`src/rtl/kmc_npr_pkg.sv`:
```
`default_nettype none
// ============================================================================
// Module   : kmc_npr_pkg
// Purpose  : Shared types and helpers for the KMC11 NPR (DMA) controller:
//            FSM state encoding, default parameter values and the byte-lane
//            selector used on byte DATI cycles.
// Revision : 1.0  initial release
// ============================================================================
package kmc_npr_pkg;

    typedef enum logic [1:0] {
        IDLE = 2'd0,
        REQ  = 2'd1,
        XFER = 2'd2,
        DONE = 2'd3
    } npr_state_e;

    localparam int c_TIMEOUT_DEF = 1023;
    localparam int c_ADDR_W_DEF  = 18;

    // Byte read: the addressed byte lands right-justified, upper byte zero.
    function automatic logic [15:0] byte_lane(input logic odd, input logic [15:0] d);
        return {8'h00, (odd ? d[15:8] : d[7:0])};
    endfunction

endpackage
`default_nettype wire

```
`src/rtl/kmc_npr_ctrl_if.sv`:
```
`default_nettype none
// ============================================================================
// Module   : kmc_npr_ctrl_if
// Purpose  : Bundles the microprocessor-side NPR register signals and the
//            Unibus-side bus interface signals of the NPR controller.
// Modports : master - the NPR controller itself
//            slave  - its environment (microcode datapath + bus interface)
// Revision : 1.0  initial release
// ============================================================================
interface kmc_npr_ctrl_if #(
    parameter int ADDR_W = 18
) ();
    // microprocessor side
    logic              kmcINIT;
    logic              kmcNPRGO;
    logic              kmcNPRWR;
    logic              kmcNPRBYTE;
    logic [ADDR_W-1:0] kmcNPRADDR;
    logic [15:0]       kmcNPRDATO;
    logic              kmcNPRACC;
    logic [15:0]       kmcNPRDATI;
    logic              kmcNPRBUSY;
    logic              kmcNPRDONE;
    logic              kmcNPRNXM;
    logic              kmcSTALL;
    // bus side
    logic              devREQO;
    logic              devACKI;
    logic              devCYCO;
    logic              devWRO;
    logic              devBYTEO;
    logic [ADDR_W-1:0] devADDRO;
    logic [15:0]       devDATAO;
    logic [15:0]       devDATAI;
    logic              devDONEI;

    modport master (
        input  kmcINIT, kmcNPRGO, kmcNPRWR, kmcNPRBYTE, kmcNPRADDR, kmcNPRDATO,
               kmcNPRACC, devACKI, devDATAI, devDONEI,
        output kmcNPRDATI, kmcNPRBUSY, kmcNPRDONE, kmcNPRNXM, kmcSTALL,
               devREQO, devCYCO, devWRO, devBYTEO, devADDRO, devDATAO
    );

    modport slave (
        output kmcINIT, kmcNPRGO, kmcNPRWR, kmcNPRBYTE, kmcNPRADDR, kmcNPRDATO,
               kmcNPRACC, devACKI, devDATAI, devDONEI,
        input  kmcNPRDATI, kmcNPRBUSY, kmcNPRDONE, kmcNPRNXM, kmcSTALL,
               devREQO, devCYCO, devWRO, devBYTEO, devADDRO, devDATAO
    );
endinterface
`default_nettype wire

```
`src/rtl/kmc_npr_timer.sv`:
```
`default_nettype none
// ============================================================================
// Module   : kmc_npr_timer
// Purpose  : Bus-cycle watchdog for the NPR transfer phase. Counts enabled
//            cycles from zero and flags the cycle in which the TIMEOUT-th
//            enabled cycle occurs.
// Ports    : clk, rst  - clock, synchronous active-high reset
//            i_clr     - hold count at zero
//            i_en      - count this cycle
//            o_tc      - terminal count (TIMEOUT-th enabled cycle)
// Revision : 1.0  initial release
// ============================================================================
module kmc_npr_timer #(
    parameter int TIMEOUT = 1023
) (
    input  wire logic clk,
    input  wire logic rst,
    input  wire logic i_clr,
    input  wire logic i_en,
    output logic      o_tc
);
    localparam int c_CW = $clog2(TIMEOUT + 1);

    logic [c_CW-1:0] r_cnt;

    always_ff @(posedge clk) begin
        if (rst || i_clr) begin
            r_cnt <= '0;
        end else if (i_en) begin
            r_cnt <= r_cnt + 1'b1;
        end
    end

    // The count shows how many enabled cycles already elapsed, so the
    // TIMEOUT-th one is the cycle in which the count equals TIMEOUT-1.
    assign o_tc = i_en && (r_cnt == c_CW'(TIMEOUT - 1));

endmodule
`default_nettype wire

```
`src/rtl/kmc_npr_ctrl.sv`:
```
`default_nettype none
// ============================================================================
// Module   : kmc_npr_ctrl
// Purpose  : KMC11 NPR (DMA) transfer sequencer. Latches a request on the
//            microcode GO pulse, performs the bus request/grant handshake,
//            runs one word/byte DATI or DATO cycle and returns read data,
//            a completion pulse and NXM status. Stalls the microprocessor
//            while microcode touches the NPR registers mid-transfer.
// Ports    : clk, rst  - clock, synchronous active-high reset
//            bus       - kmc_npr_ctrl_if.master (microprocessor + bus side)
// Config   : KMC_NPR_TIMEOUT_EN - when defined, a TIMEOUT-cycle watchdog in
//            the transfer phase declares NXM; otherwise the transfer waits
//            forever for slave completion and NXM reads 0.
// Revision : 1.0  initial release
// ============================================================================
module kmc_npr_ctrl
    import kmc_npr_pkg::*;
#(
    parameter int TIMEOUT = c_TIMEOUT_DEF,
    parameter int ADDR_W  = c_ADDR_W_DEF
) (
    input  wire logic       clk,
    input  wire logic       rst,
    kmc_npr_ctrl_if.master  bus
);
    npr_state_e        r_state;
    npr_state_e        w_next;
    logic              w_rst;
    logic              w_go;
    logic              w_xfer;
    logic              w_tc;

    logic [ADDR_W-1:0] r_addr;
    logic              r_wr;
    logic              r_byte;
    logic [15:0]       r_dato;
    logic [15:0]       r_dati;

    // Microprocessor INIT has exactly the effect of the block reset.
    assign w_rst  = rst | bus.kmcINIT;
    // GO is honoured only from IDLE; during a transfer or DONE it is ignored.
    assign w_go   = (r_state == IDLE) && bus.kmcNPRGO;
    assign w_xfer = (r_state == XFER);

`ifdef KMC_NPR_TIMEOUT_EN
    logic r_nxm;

    kmc_npr_timer #(
        .TIMEOUT (TIMEOUT)
    ) u_timer (
        .clk   (clk),
        .rst   (w_rst),
        .i_clr (!w_xfer),
        .i_en  (w_xfer),
        .o_tc  (w_tc)
    );

    // Slave completion takes priority over a coincident timeout.
    always_ff @(posedge clk) begin
        if (w_rst || w_go) begin
            r_nxm <= 1'b0;
        end else if (w_xfer && w_tc && !bus.devDONEI) begin
            r_nxm <= 1'b1;
        end
    end

    assign bus.kmcNPRNXM = r_nxm;
`else
    localparam int c_unused_timeout = TIMEOUT;

    assign w_tc          = 1'b0;
    assign bus.kmcNPRNXM = 1'b0;
`endif

    always_ff @(posedge clk) begin
        if (w_rst) begin
            r_state <= IDLE;
        end else begin
            r_state <= w_next;
        end
    end

    always_comb begin
        w_next = r_state;
        case (r_state)
            IDLE:    if (bus.kmcNPRGO) w_next = REQ;
            REQ:     if (bus.devACKI) w_next = XFER;
            XFER:    if (bus.devDONEI || w_tc) w_next = DONE;
            DONE:    w_next = IDLE;
            default: w_next = IDLE;
        endcase
    end

    always_ff @(posedge clk) begin
        if (w_rst) begin
            r_addr <= '0;
            r_wr   <= 1'b0;
            r_byte <= 1'b0;
            r_dato <= '0;
            r_dati <= '0;
        end else begin
            if (w_go) begin
                r_addr <= bus.kmcNPRADDR;
                r_wr   <= bus.kmcNPRWR;
                r_byte <= bus.kmcNPRBYTE;
                r_dato <= bus.kmcNPRDATO;
            end
            if (w_xfer && bus.devDONEI && !r_wr) begin
                r_dati <= r_byte ? byte_lane(r_addr[0], bus.devDATAI) : bus.devDATAI;
            end
        end
    end

    assign bus.kmcNPRBUSY = (r_state == REQ) || w_xfer;
    assign bus.kmcNPRDONE = (r_state == DONE);
    assign bus.kmcNPRDATI = r_dati;
    assign bus.kmcSTALL   = bus.kmcNPRACC && bus.kmcNPRBUSY;

    // Bus-side qualifiers are only presented while the cycle is active.
    assign bus.devREQO  = (r_state == REQ);
    assign bus.devCYCO  = w_xfer;
    assign bus.devADDRO = w_xfer ? r_addr : '0;
    assign bus.devWRO   = w_xfer && r_wr;
    assign bus.devBYTEO = w_xfer && r_byte;
    // Byte writes replicate the low byte onto both lanes.
    assign bus.devDATAO = !w_xfer ? 16'h0000 :
                          r_byte  ? {r_dato[7:0], r_dato[7:0]} : r_dato;

endmodule
`default_nettype wire

```
`src/flat_wrapper.sv`:
```
// flat-port wrapper written by rule: the top's interface ports become plain ports
module kmc_npr_ctrl_flat import kmc_npr_pkg::*;
#(
    parameter int TIMEOUT = c_TIMEOUT_DEF,
    parameter int ADDR_W  = c_ADDR_W_DEF
)
  (clk, rst, bus_kmcINIT, bus_kmcNPRGO, bus_kmcNPRWR, bus_kmcNPRBYTE, bus_kmcNPRADDR, bus_kmcNPRDATO, bus_kmcNPRACC, bus_devACKI, bus_devDATAI, bus_devDONEI, bus_kmcNPRDATI, bus_kmcNPRBUSY, bus_kmcNPRDONE, bus_kmcNPRNXM, bus_kmcSTALL, bus_devREQO, bus_devCYCO, bus_devWRO, bus_devBYTEO, bus_devADDRO, bus_devDATAO);
  kmc_npr_ctrl_if #(.ADDR_W(ADDR_W)) bus_i ();
  input  wire logic clk;
  input  wire logic rst;
  input wire logic [$bits(bus_i.kmcINIT)-1:0] bus_kmcINIT;
  input wire logic [$bits(bus_i.kmcNPRGO)-1:0] bus_kmcNPRGO;
  input wire logic [$bits(bus_i.kmcNPRWR)-1:0] bus_kmcNPRWR;
  input wire logic [$bits(bus_i.kmcNPRBYTE)-1:0] bus_kmcNPRBYTE;
  input wire logic [$bits(bus_i.kmcNPRADDR)-1:0] bus_kmcNPRADDR;
  input wire logic [$bits(bus_i.kmcNPRDATO)-1:0] bus_kmcNPRDATO;
  input wire logic [$bits(bus_i.kmcNPRACC)-1:0] bus_kmcNPRACC;
  input wire logic [$bits(bus_i.devACKI)-1:0] bus_devACKI;
  input wire logic [$bits(bus_i.devDATAI)-1:0] bus_devDATAI;
  input wire logic [$bits(bus_i.devDONEI)-1:0] bus_devDONEI;
  output wire logic [$bits(bus_i.kmcNPRDATI)-1:0] bus_kmcNPRDATI;
  output wire logic [$bits(bus_i.kmcNPRBUSY)-1:0] bus_kmcNPRBUSY;
  output wire logic [$bits(bus_i.kmcNPRDONE)-1:0] bus_kmcNPRDONE;
  output wire logic [$bits(bus_i.kmcNPRNXM)-1:0] bus_kmcNPRNXM;
  output wire logic [$bits(bus_i.kmcSTALL)-1:0] bus_kmcSTALL;
  output wire logic [$bits(bus_i.devREQO)-1:0] bus_devREQO;
  output wire logic [$bits(bus_i.devCYCO)-1:0] bus_devCYCO;
  output wire logic [$bits(bus_i.devWRO)-1:0] bus_devWRO;
  output wire logic [$bits(bus_i.devBYTEO)-1:0] bus_devBYTEO;
  output wire logic [$bits(bus_i.devADDRO)-1:0] bus_devADDRO;
  output wire logic [$bits(bus_i.devDATAO)-1:0] bus_devDATAO;
  assign bus_i.kmcINIT = bus_kmcINIT;
  assign bus_i.kmcNPRGO = bus_kmcNPRGO;
  assign bus_i.kmcNPRWR = bus_kmcNPRWR;
  assign bus_i.kmcNPRBYTE = bus_kmcNPRBYTE;
  assign bus_i.kmcNPRADDR = bus_kmcNPRADDR;
  assign bus_i.kmcNPRDATO = bus_kmcNPRDATO;
  assign bus_i.kmcNPRACC = bus_kmcNPRACC;
  assign bus_i.devACKI = bus_devACKI;
  assign bus_i.devDATAI = bus_devDATAI;
  assign bus_i.devDONEI = bus_devDONEI;
  assign bus_kmcNPRDATI = bus_i.kmcNPRDATI;
  assign bus_kmcNPRBUSY = bus_i.kmcNPRBUSY;
  assign bus_kmcNPRDONE = bus_i.kmcNPRDONE;
  assign bus_kmcNPRNXM = bus_i.kmcNPRNXM;
  assign bus_kmcSTALL = bus_i.kmcSTALL;
  assign bus_devREQO = bus_i.devREQO;
  assign bus_devCYCO = bus_i.devCYCO;
  assign bus_devWRO = bus_i.devWRO;
  assign bus_devBYTEO = bus_i.devBYTEO;
  assign bus_devADDRO = bus_i.devADDRO;
  assign bus_devDATAO = bus_i.devDATAO;
  kmc_npr_ctrl #(.TIMEOUT(TIMEOUT), .ADDR_W(ADDR_W)) u_core (.clk(clk), .rst(rst), .bus(bus_i));
endmodule
```
`config.mk`:
```
export PLATFORM = asap7
export DESIGN_NAME = kmc_npr_ctrl_flat
export DESIGN_NICKNAME = d
export VERILOG_FILES = /design/src/rtl/kmc_npr_pkg.sv /design/src/rtl/kmc_npr_ctrl_if.sv /design/src/rtl/kmc_npr_timer.sv /design/src/rtl/kmc_npr_ctrl.sv /design/src/flat_wrapper.sv
export SDC_FILE = /design/constraint.sdc
export NUM_CORES = 1
export LEC_CHECK = 0
export BUFFER_PORTS_ARGS = -buffer_cell BUFx2_ASAP7_75t_R
export CELL_PAD_IN_SITES_DETAIL_PLACEMENT = 0
export CELL_PAD_IN_SITES_GLOBAL_PLACEMENT = 1
export CORE_MARGIN = 2
export CORE_UTILIZATION = 39
export CORNER = BC
export CTS_CLUSTER_SIZE = 30
export DETAILED_ROUTE_END_ITERATION = 8
export GPL_ROUTABILITY_DRIVEN = 0
export PLACE_DENSITY_LB_ADDON = 0.1
export SYNTH_ARGS = -nofsm -noshare
export SYNTH_HDL_FRONTEND = slang
export SYNTH_SLANG_ARGS = --single-unit
```
`constraint.sdc`:
```
# times in ps, capacitances in fF
create_clock -name clk -period 210 [get_ports clk]
set_input_delay 0 -clock clk [delete_from_list [all_inputs] [get_ports clk]]
set_output_delay 0 -clock clk [all_outputs]
set_load 0.5 [all_outputs]
```
==> flow_summary_export.csv, run 1 <==
group,metric,value,unit
clock_tree,clock-sinks,54,
setup_path,cp_top_family,"buffers and inverters",
global_routing,grt_busiest_layer,"M3",
floorplan,num_io_pins,117,
floorplan,core,101.4,um^2
global_routing,grt_pass1_wl,1.679,mm
logic_synthesis,synth_fa_ha_area_share,0,%
global_routing,grt_use_m3,12.88,%
outcome,status,"complete, no violations",
sta,final.setup.tns,0,ps
logic_synthesis,netlist_top_cells_area,"DFFHQNx1 (39%), OA211x2 (15%), NAND2x1 (9.9%)",
global_routing,grt_util_m2,12.86,%
placement,dp_hpwl,775,um
global_routing,grt_start_max_net_pins,73,
logic_synthesis,synth_top_area_share,38.74,%
logic_synthesis,synth_cell_types,22,
floorplan,initial_core_util,40.08,%
setup_path,path_buf_inv,3,
setup_path,slowest_stage,"DFFHQNx2",
logic_synthesis,yosys.area_share.xor_xnor,0.3945,%
logic_synthesis,yosysWarnings,1,
sta,hold_viol_final,0,
placement,placed_cell_area,49.51,um^2
logic_synthesis,syn-cell-area,40.65,um^2
global_routing,grt_pass1_vias,3362,
pwr,power_leakage,38.72,nW
sta,relSlewSlack,63.58,%
clock_tree,cts_htree_levels,2,
sta,tightest_slew,116.6,ps
layout,fin_area,60.57,um^2
global_routing,overflow,0,
layout,fillerInstances,575,
global_routing,m4_usage,3.713,%
pwr,peakVddDrop,4462,uV
clock_tree,cts_made_buffers,5,
setup_path,path_common_cell,"BUFx3",
logic_synthesis,synth_flop_cell,"DFFHQNx1",
setup_path,worstRegToRegCells,5,
min_path,min_path_type,"in -> reg",
detailed_routing,via_per_inst,5.950,
floorplan,die_w,14.21,um
pwr,p_per_area,12650,nW/um^2
sta,period_minus_slack,200.6,ps
setup_path,crit_path_start_kind,"flop",
clock_tree,cts_tree,"done",
layout,num_antenna_cells,0,
sta,fin_crit_sh,95.51,%
job,cap_violations,0,
sta,fin_worst_skew,4.101,ps
detailed_routing,drt-total-wl,1.133,mm
logic_synthesis,syn_inst,300,
setup_path,worstPathRequired,210,ps
sta,finalSetupViolations,0,
logic_synthesis,syn-num-nets,359,
layout,area_growth,49.00,%
logic_synthesis,synth_comb_area_leader,"compound AO/OA/AOI/OAI gates",
detailed_routing,vias,3677,
logic_synthesis,synth-simple-area-share,21.13,%
logic_synthesis,avgSynthCellArea,0.1355,um^2
setup_path,crit_chain,"BUFx3, BUFx3, XOR2x2, AND2x2, BUFx2",
global_routing,track_usage,6.566,%
sta,rsz0062_at_grt,"no",
logic_synthesis,synth-seq-cells,54,
layout,nets,602,
detailed_routing,drt_iter0_markers,66,
floorplan,rows,37,
setup_path,max_stage_delay,53,ps
logic_synthesis,synth_async_sr_flop_share,0,%
setup_path,cp.arrival,201,ps
clock_tree,path_clk_slew,39,ps
min_path,min_path_cells,5,
detailed_routing,drc,0,
detailed_routing,wl_per_cell,1.833,um
setup_path,cp-end-kind,"output pin",
layout,register_area,15.76,um^2
floorplan,die_area,201.9,um^2
layout,drive_gt1_share,68.38,%
layout,multi_input_area,21.14,um^2
logic_synthesis,synth_compound_gate_area_share,30.34,%
floorplan,die_h,14.21,um
placement,numPortBuffers,115,
setup_path,reg2reg_setup_slack,15,ps
min_path,hold_path_end,"u_core.r_addr[8]$_SDFFE_PP0P_",
setup_path,reg2reg_from,"u_core.r_state[1]$_SDFFE_PP0P_",
setup_path,worstSetupPathType,"reg -> out",
setup_path,crit_fanout,12,
setup_path,worst_r2r_endpoint,"u_core.r_dato[5]$_SDFFE_PP0P_",
logic_synthesis,synth.largest_area_cell,"DFFHQNx1",
clock_tree,clk_latency,44,ps
sta,holdWs,6.927,ps
clock_tree,clockRootBuffer,"BUFx2",
min_path,min_from,"bus_kmcNPRADDR[8]",
sta,slew_violations,0,
clock_tree,clockBufferDepth,2,
sta,clock.fmax,4986,MHz
logic_synthesis,synth.yosys.seq_area_share,38.74,%
detailed_routing,antenna_left,0,
detailed_routing,drtPass1Iterations,3,
-- synthesized netlist by cell type, types with 3 or more instances --
cell      number
AND3x1         9
BUFx2         17
NOR2x1        24
OA31x2         8
BUFx3          7
INVx1         24
OA211x2       53
AO21x1         8
AND2x2         4
DFFHQNx1      54
BUFx6f         3
NAND2x1       46
OA21x2        18
AO31x2         8
AND5x1         8
-- layer usage --
metal	wire [um]	vias to the layer above	part of all wire, %
M6	0	0	0
M5	73	0	6.4
M1	-	1525	-
M4	119	62	11
M7	0	-	0
M2	413	1892	36
M3	526	198	46
-- power by group --
group	switching, mW	total [mW]	leakage (nW)	internal (mW)
Clock	0.136	0.180	0.397	0.0436
Combinational	0.0726	0.173	29.4	0.100
Sequential	0.0117	0.414	8.89	0.402
-- what timing repair did --
item	CTS	global route
gates resized for setup	2	3
endpoints found under the hold margin	54	20
hold buffers	102	37
pin swaps	0	0
setup buffers	2	0
endpoints found under the setup margin	28	28
-- cells in the final DEF, fill, tap and decap left out --
cell / synthesis / routed
NAND2x1: 46 / 45
XOR2x2: 1 / 1
NAND3x2: 1 / 1
AO21x1: 8 / 8
NOR2x1: 24 / 24
NAND2x2: 0 / 1
INVx2: 2 / 2
INVx4: 1 / 1
BUFx6f: 3 / 2
BUFx2: 17 / 259
TIELOx1: 1 / 1
AND3x1: 9 / 9
DFFHQNx1: 54 / 53
AO31x2: 8 / 8
OR3x2: 1 / 1
OA211x2: 53 / 53
OA21x2: 18 / 18
AND5x1: 8 / 8
INVx5: 0 / 1
INVx1: 24 / 24
BUFx3: 7 / 9
DFFHQNx2: 0 / 1
AND2x2: 4 / 4
INVx3: 0 / 2
OA31x2: 8 / 8
-- how the worst max path moves through the flow --
| stage | from | to | slack [ps] | cells past startpoint |
|---|---|---|---|---|
| global placement | u_core.r_state[1]$_SDFFE_PP0P_ | bus_devADDRO[0] | 31 | 5 |
| global route | u_core.r_state[1]$_SDFFE_PP0P_ | bus_kmcSTALL | 1 | 5 |
| floorplan | u_core.r_wr$_SDFFE_PP0P_ | u_core.bus.kmcNPRDATI[13]$_SDFFE_PP0P_ | 58 | 4 |
| detailed placement | u_core.r_state[1]$_SDFFE_PP0P_ | bus_devADDRO[0] | 31 | 5 |
| finish | u_core.r_state[1]$_SDFFE_PP0P_ | bus_kmcSTALL | 9 | 5 |
| CTS | u_core.r_state[1]$_SDFFE_PP0P_ | bus_devADDRO[0] | 2 | 5 |
-- cells by family after synthesis --
| logic type | Yosys count |
|---|---|
| other | 1 |
| AO/OA/AOI/OAI | 95 |
| buffers and inverters | 56 |
| flip-flops | 54 |
| AND/OR/NAND/NOR | 93 |
| XOR/XNOR | 1 |
-- layout make-up --
cell class / count / area share [%]
Multi-Input combinational cell: 189 / 34.91
Sequential cell: 54 / 26.02
Clock buffer: 5 / 0.6018
Inverter: 27 / 2.070
Tap cell: 74 / 3.563
Clock inverter: 3 / 0.4092
Timing Repair Buffer: 265 / 32.35
Tie cell: 1 / 0.07222
-- sequential cells by signal, indices dropped and copies added, names as in the netlist --
register / count
u_core.r_addr: 18
u_core.bus.kmcNPRDATI: 16
u_core.r_dato: 16
u_core.r_state: 2
u_core.r_byte: 1
u_core.r_wr: 1
-- worst reg2reg max path, stage delays in order (launching register included) --
cell      delay, ps
DFFHQNx2         53
BUFx3            21
NAND3x2          10
BUFx6f           29
OA211x2          63
BUFx2            13
-- through the flow --
stage                     setup slack [ps]  cells  power [mW]  util, %
final                                9.422    618      0.7659    59.72
after global placement               30.67    469      0.5434    48.82
after CTS                            1.680    581      0.7522    56.97
after detailed placement             30.93    469      0.5433    48.82
after floorplan                      57.61    300      0.5141        -
after global routing                 1.492    618      0.7894    59.72
No activity file was read; power rests on OpenSTA's default activity.
==> run 2: changes to the inputs <==
Settings changed: BUFFER_PORTS_ARGS -buffer_cell BUFx2_ASAP7_75t_R to -buffer_cell BUFx4_ASAP7_75t_R, MAX_ROUTING_LAYER set to M5.
==> run 2 against run 1 <==
Compared with the run above: wire length hardly changed; sequential power hardly changed; core utilization is 1.5 points higher; count of clock-buffer cells in the layout is 3 higher; first-iteration DRC count is 29% lower; sequential share of layout area is 0.65 points lower; final area is 2.6% higher; critical endpoint is now bus_devADDRO[0]; largest power group unchanged; highest routed layer unchanged.
==> flow_summary_export.csv, run 2 (same netlist as run 1, synthesis figures left out) <==
group,metric,value,unit
sta,fin_worst_skew,3.789,ps
sta,fin_crit_sh,93.27,%
min_path,min_path_type,"in -> reg",
layout,largest_register_ffs,18,
floorplan,die_w,14.21,um
detailed_routing,drt_iter0_markers,47,
floorplan,die_area,201.9,um^2
job,cap_violations,0,
clock_tree,clock-sinks,54,
pwr,p_int,0.6488,mW
sta,final.setup.tns,0,ps
pwr,peakVddDrop,4070,uV
detailed_routing,vias,3536,
pwr,p_sw,0.2084,mW
layout,register_area,15.76,um^2
clock_tree,cts_made_buffers,5,
setup_path,worstPathRequired,210,ps
clock_tree,cts_tree,"done",
layout,num_antenna_cells,0,
setup_path,crit_path_start_kind,"flop",
setup_path,cp.arrival,196,ps
pwr,power_leakage,41.43,nW
layout,regMostFlops,"u_core.r_addr",
floorplan,die_h,14.21,um
layout,multi_input_area,21.08,um^2
detailed_routing,antenna_left,0,
setup_path,slowest_stage,"DFFHQNx2",
sta,clock.fmax,5105,MHz
sta,period_minus_slack,195.9,ps
layout,nets,570,
global_routing,grt_pass1_wl,1.675,mm
clock_tree,clk_latency,43,ps
placement,dp_hpwl,814.8,um
pwr,p_sw_share,24.31,%
layout,area_growth,52.83,%
layout,final_core_util,61.26,%
sta,slew_violations,0,
clock_tree,clockBufferDepth,2,
global_routing,track_usage,8.528,%
sta,finalSetupViolations,0,
clock_tree,path_clk_slew,36,ps
floorplan,initial_core_util,40.08,%
layout,fillerInstances,549,
detailed_routing,wl_per_cell,1.932,um
global_routing,overflow,0,
sta,hold_viol_final,0,
detailed_routing,drt-total-wl,1.132,mm
sta,relSlewSlack,69.01,%
setup_path,crit_fanout,20,
clock_tree,cts_htree_levels,2,
outcome,status,"complete, no violations",
setup_path,cp-end-kind,"output pin",
pwr,pwr-share-comb,20.5,%
clock_tree,clockRootBuffer,"BUFx2",
detailed_routing,via_per_inst,6.034,
placement,numPortBuffers,115,
global_routing,grt_pass1_vias,3434,
floorplan,core,101.4,um^2
sta,tightest_slew,99.18,ps
detailed_routing,drtPass1Iterations,2,
floorplan,rows,37,
layout,final_common_cell,"BUFx4",
sta,rsz0062_at_grt,"no",
pwr,fin_total_pwr,0.8573,mW
setup_path,max_stage_delay,54,ps
setup_path,worstSetupPathType,"reg -> out",
pwr,p_seq_share,48.3,%
floorplan,num_io_pins,117,
layout,final_cell_mix,"BUFx4 (115), BUFx2 (110), OA211x2 (53), DFFHQNx1 (53), NAND2x1 (46)",
global_routing,grt_start_max_net_pins,55,
pwr,clkPwrFrac,31.2,%
pwr,p_per_area,13800,nW/um^2
layout,drive_gt1_share,66.21,%
detailed_routing,drc,0,
setup_path,crit_chain,"INVx4, NAND2x1, BUFx4f, NOR2x1, BUFx4",
==> run 2: cell count changes in the layout (fill, tap and decap cells not counted), sizes merged <==
cell and delta:
INV -3, BUF -29
==> run 2: cell type report <==
cell class / instances / area share (%)
clock buffer: 8 / 1.854
inverter: 27 / 2.018
multi-input combinational: 189 / 33.94
sequential: 54 / 25.37
tap: 74 / 3.473
tie: 1 / 0.07041
timing repair buffer: 233 / 33.28
==> run 2: worst max-delay path: cells and delay by family (launching register included) <==
family	cells	cell delay (ps)
AND/OR/NAND/NOR	2	29
buffers and inverters	3	65
flip-flops	1	54
==> run 2: layer usage <==
metal | global-route usage [%] | vias up | routed length (um)
M7 | - | - | 0
M6 | - | 0 | 0
M5 | 2.968 | 0 | 83
M4 | 3.454 | 65 | 125
M3 | 12.58 | 194 | 522
M2 | 13.17 | 1816 | 401
M1 | - | 1461 | -
==> run 2: power by group through the flow <==
stage | Clock [mW] | Combinational [mW] | Sequential [mW]
after floorplan | 0 | 0.0886 | 0.426
after CTS | 0.273 | 0.167 | 0.414
after global placement | 0 | 0.132 | 0.429
after global routing | 0.281 | 0.184 | 0.415
final | 0.267 | 0.176 | 0.414
after detailed placement | 0 | 0.132 | 0.428
==> run 2: path summary, 6_finish.rpt <==
check / startpoint / end / slack, ps / depth (start not counted)
min: bus_devDATAI[1] / u_core.bus.kmcNPRDATI[1]$_SDFFE_PP0P_ / 3 / 4
max: u_core.r_state[1]$_SDFFE_PP0P_ / bus_devADDRO[0] / 14 / 5
min reg2reg: u_core.r_dato[1]$_SDFFE_PP0P_ / u_core.r_dato[1]$_SDFFE_PP0P_ / 58 / 2
max reg2reg: u_core.r_state[1]$_SDFFE_PP0P_ / u_core.r_dato[6]$_SDFFE_PP0P_ / 44 / 5
==> run 2: repair_timing <==
action                                  4_1_cts  5_1_grt
setup buffers                                 0        1
gates resized for setup                       1        1
hold endpoints to repair                     54       21
endpoints found under the setup margin       20       20
hold buffers                                 84       21
==> run 2: metrics by stage <==
step | setup WS [ps] | instance area (um^2) | hold slack [ps] | cells
2_1_floorplan | 57.61 | 40.65 | 10.71 | 300
3_3_place_gp | 49.88 | 53.19 | 27.85 | 472
3_5_place_dp | 48.26 | 53.19 | 27.97 | 472
4_1_cts | 1.890 | 60.48 | 0.1522 | 564
5_1_grt | 4.286 | 62.13 | 0.0005204 | 586
6_report | 14.13 | 62.13 | 3.105 | 586
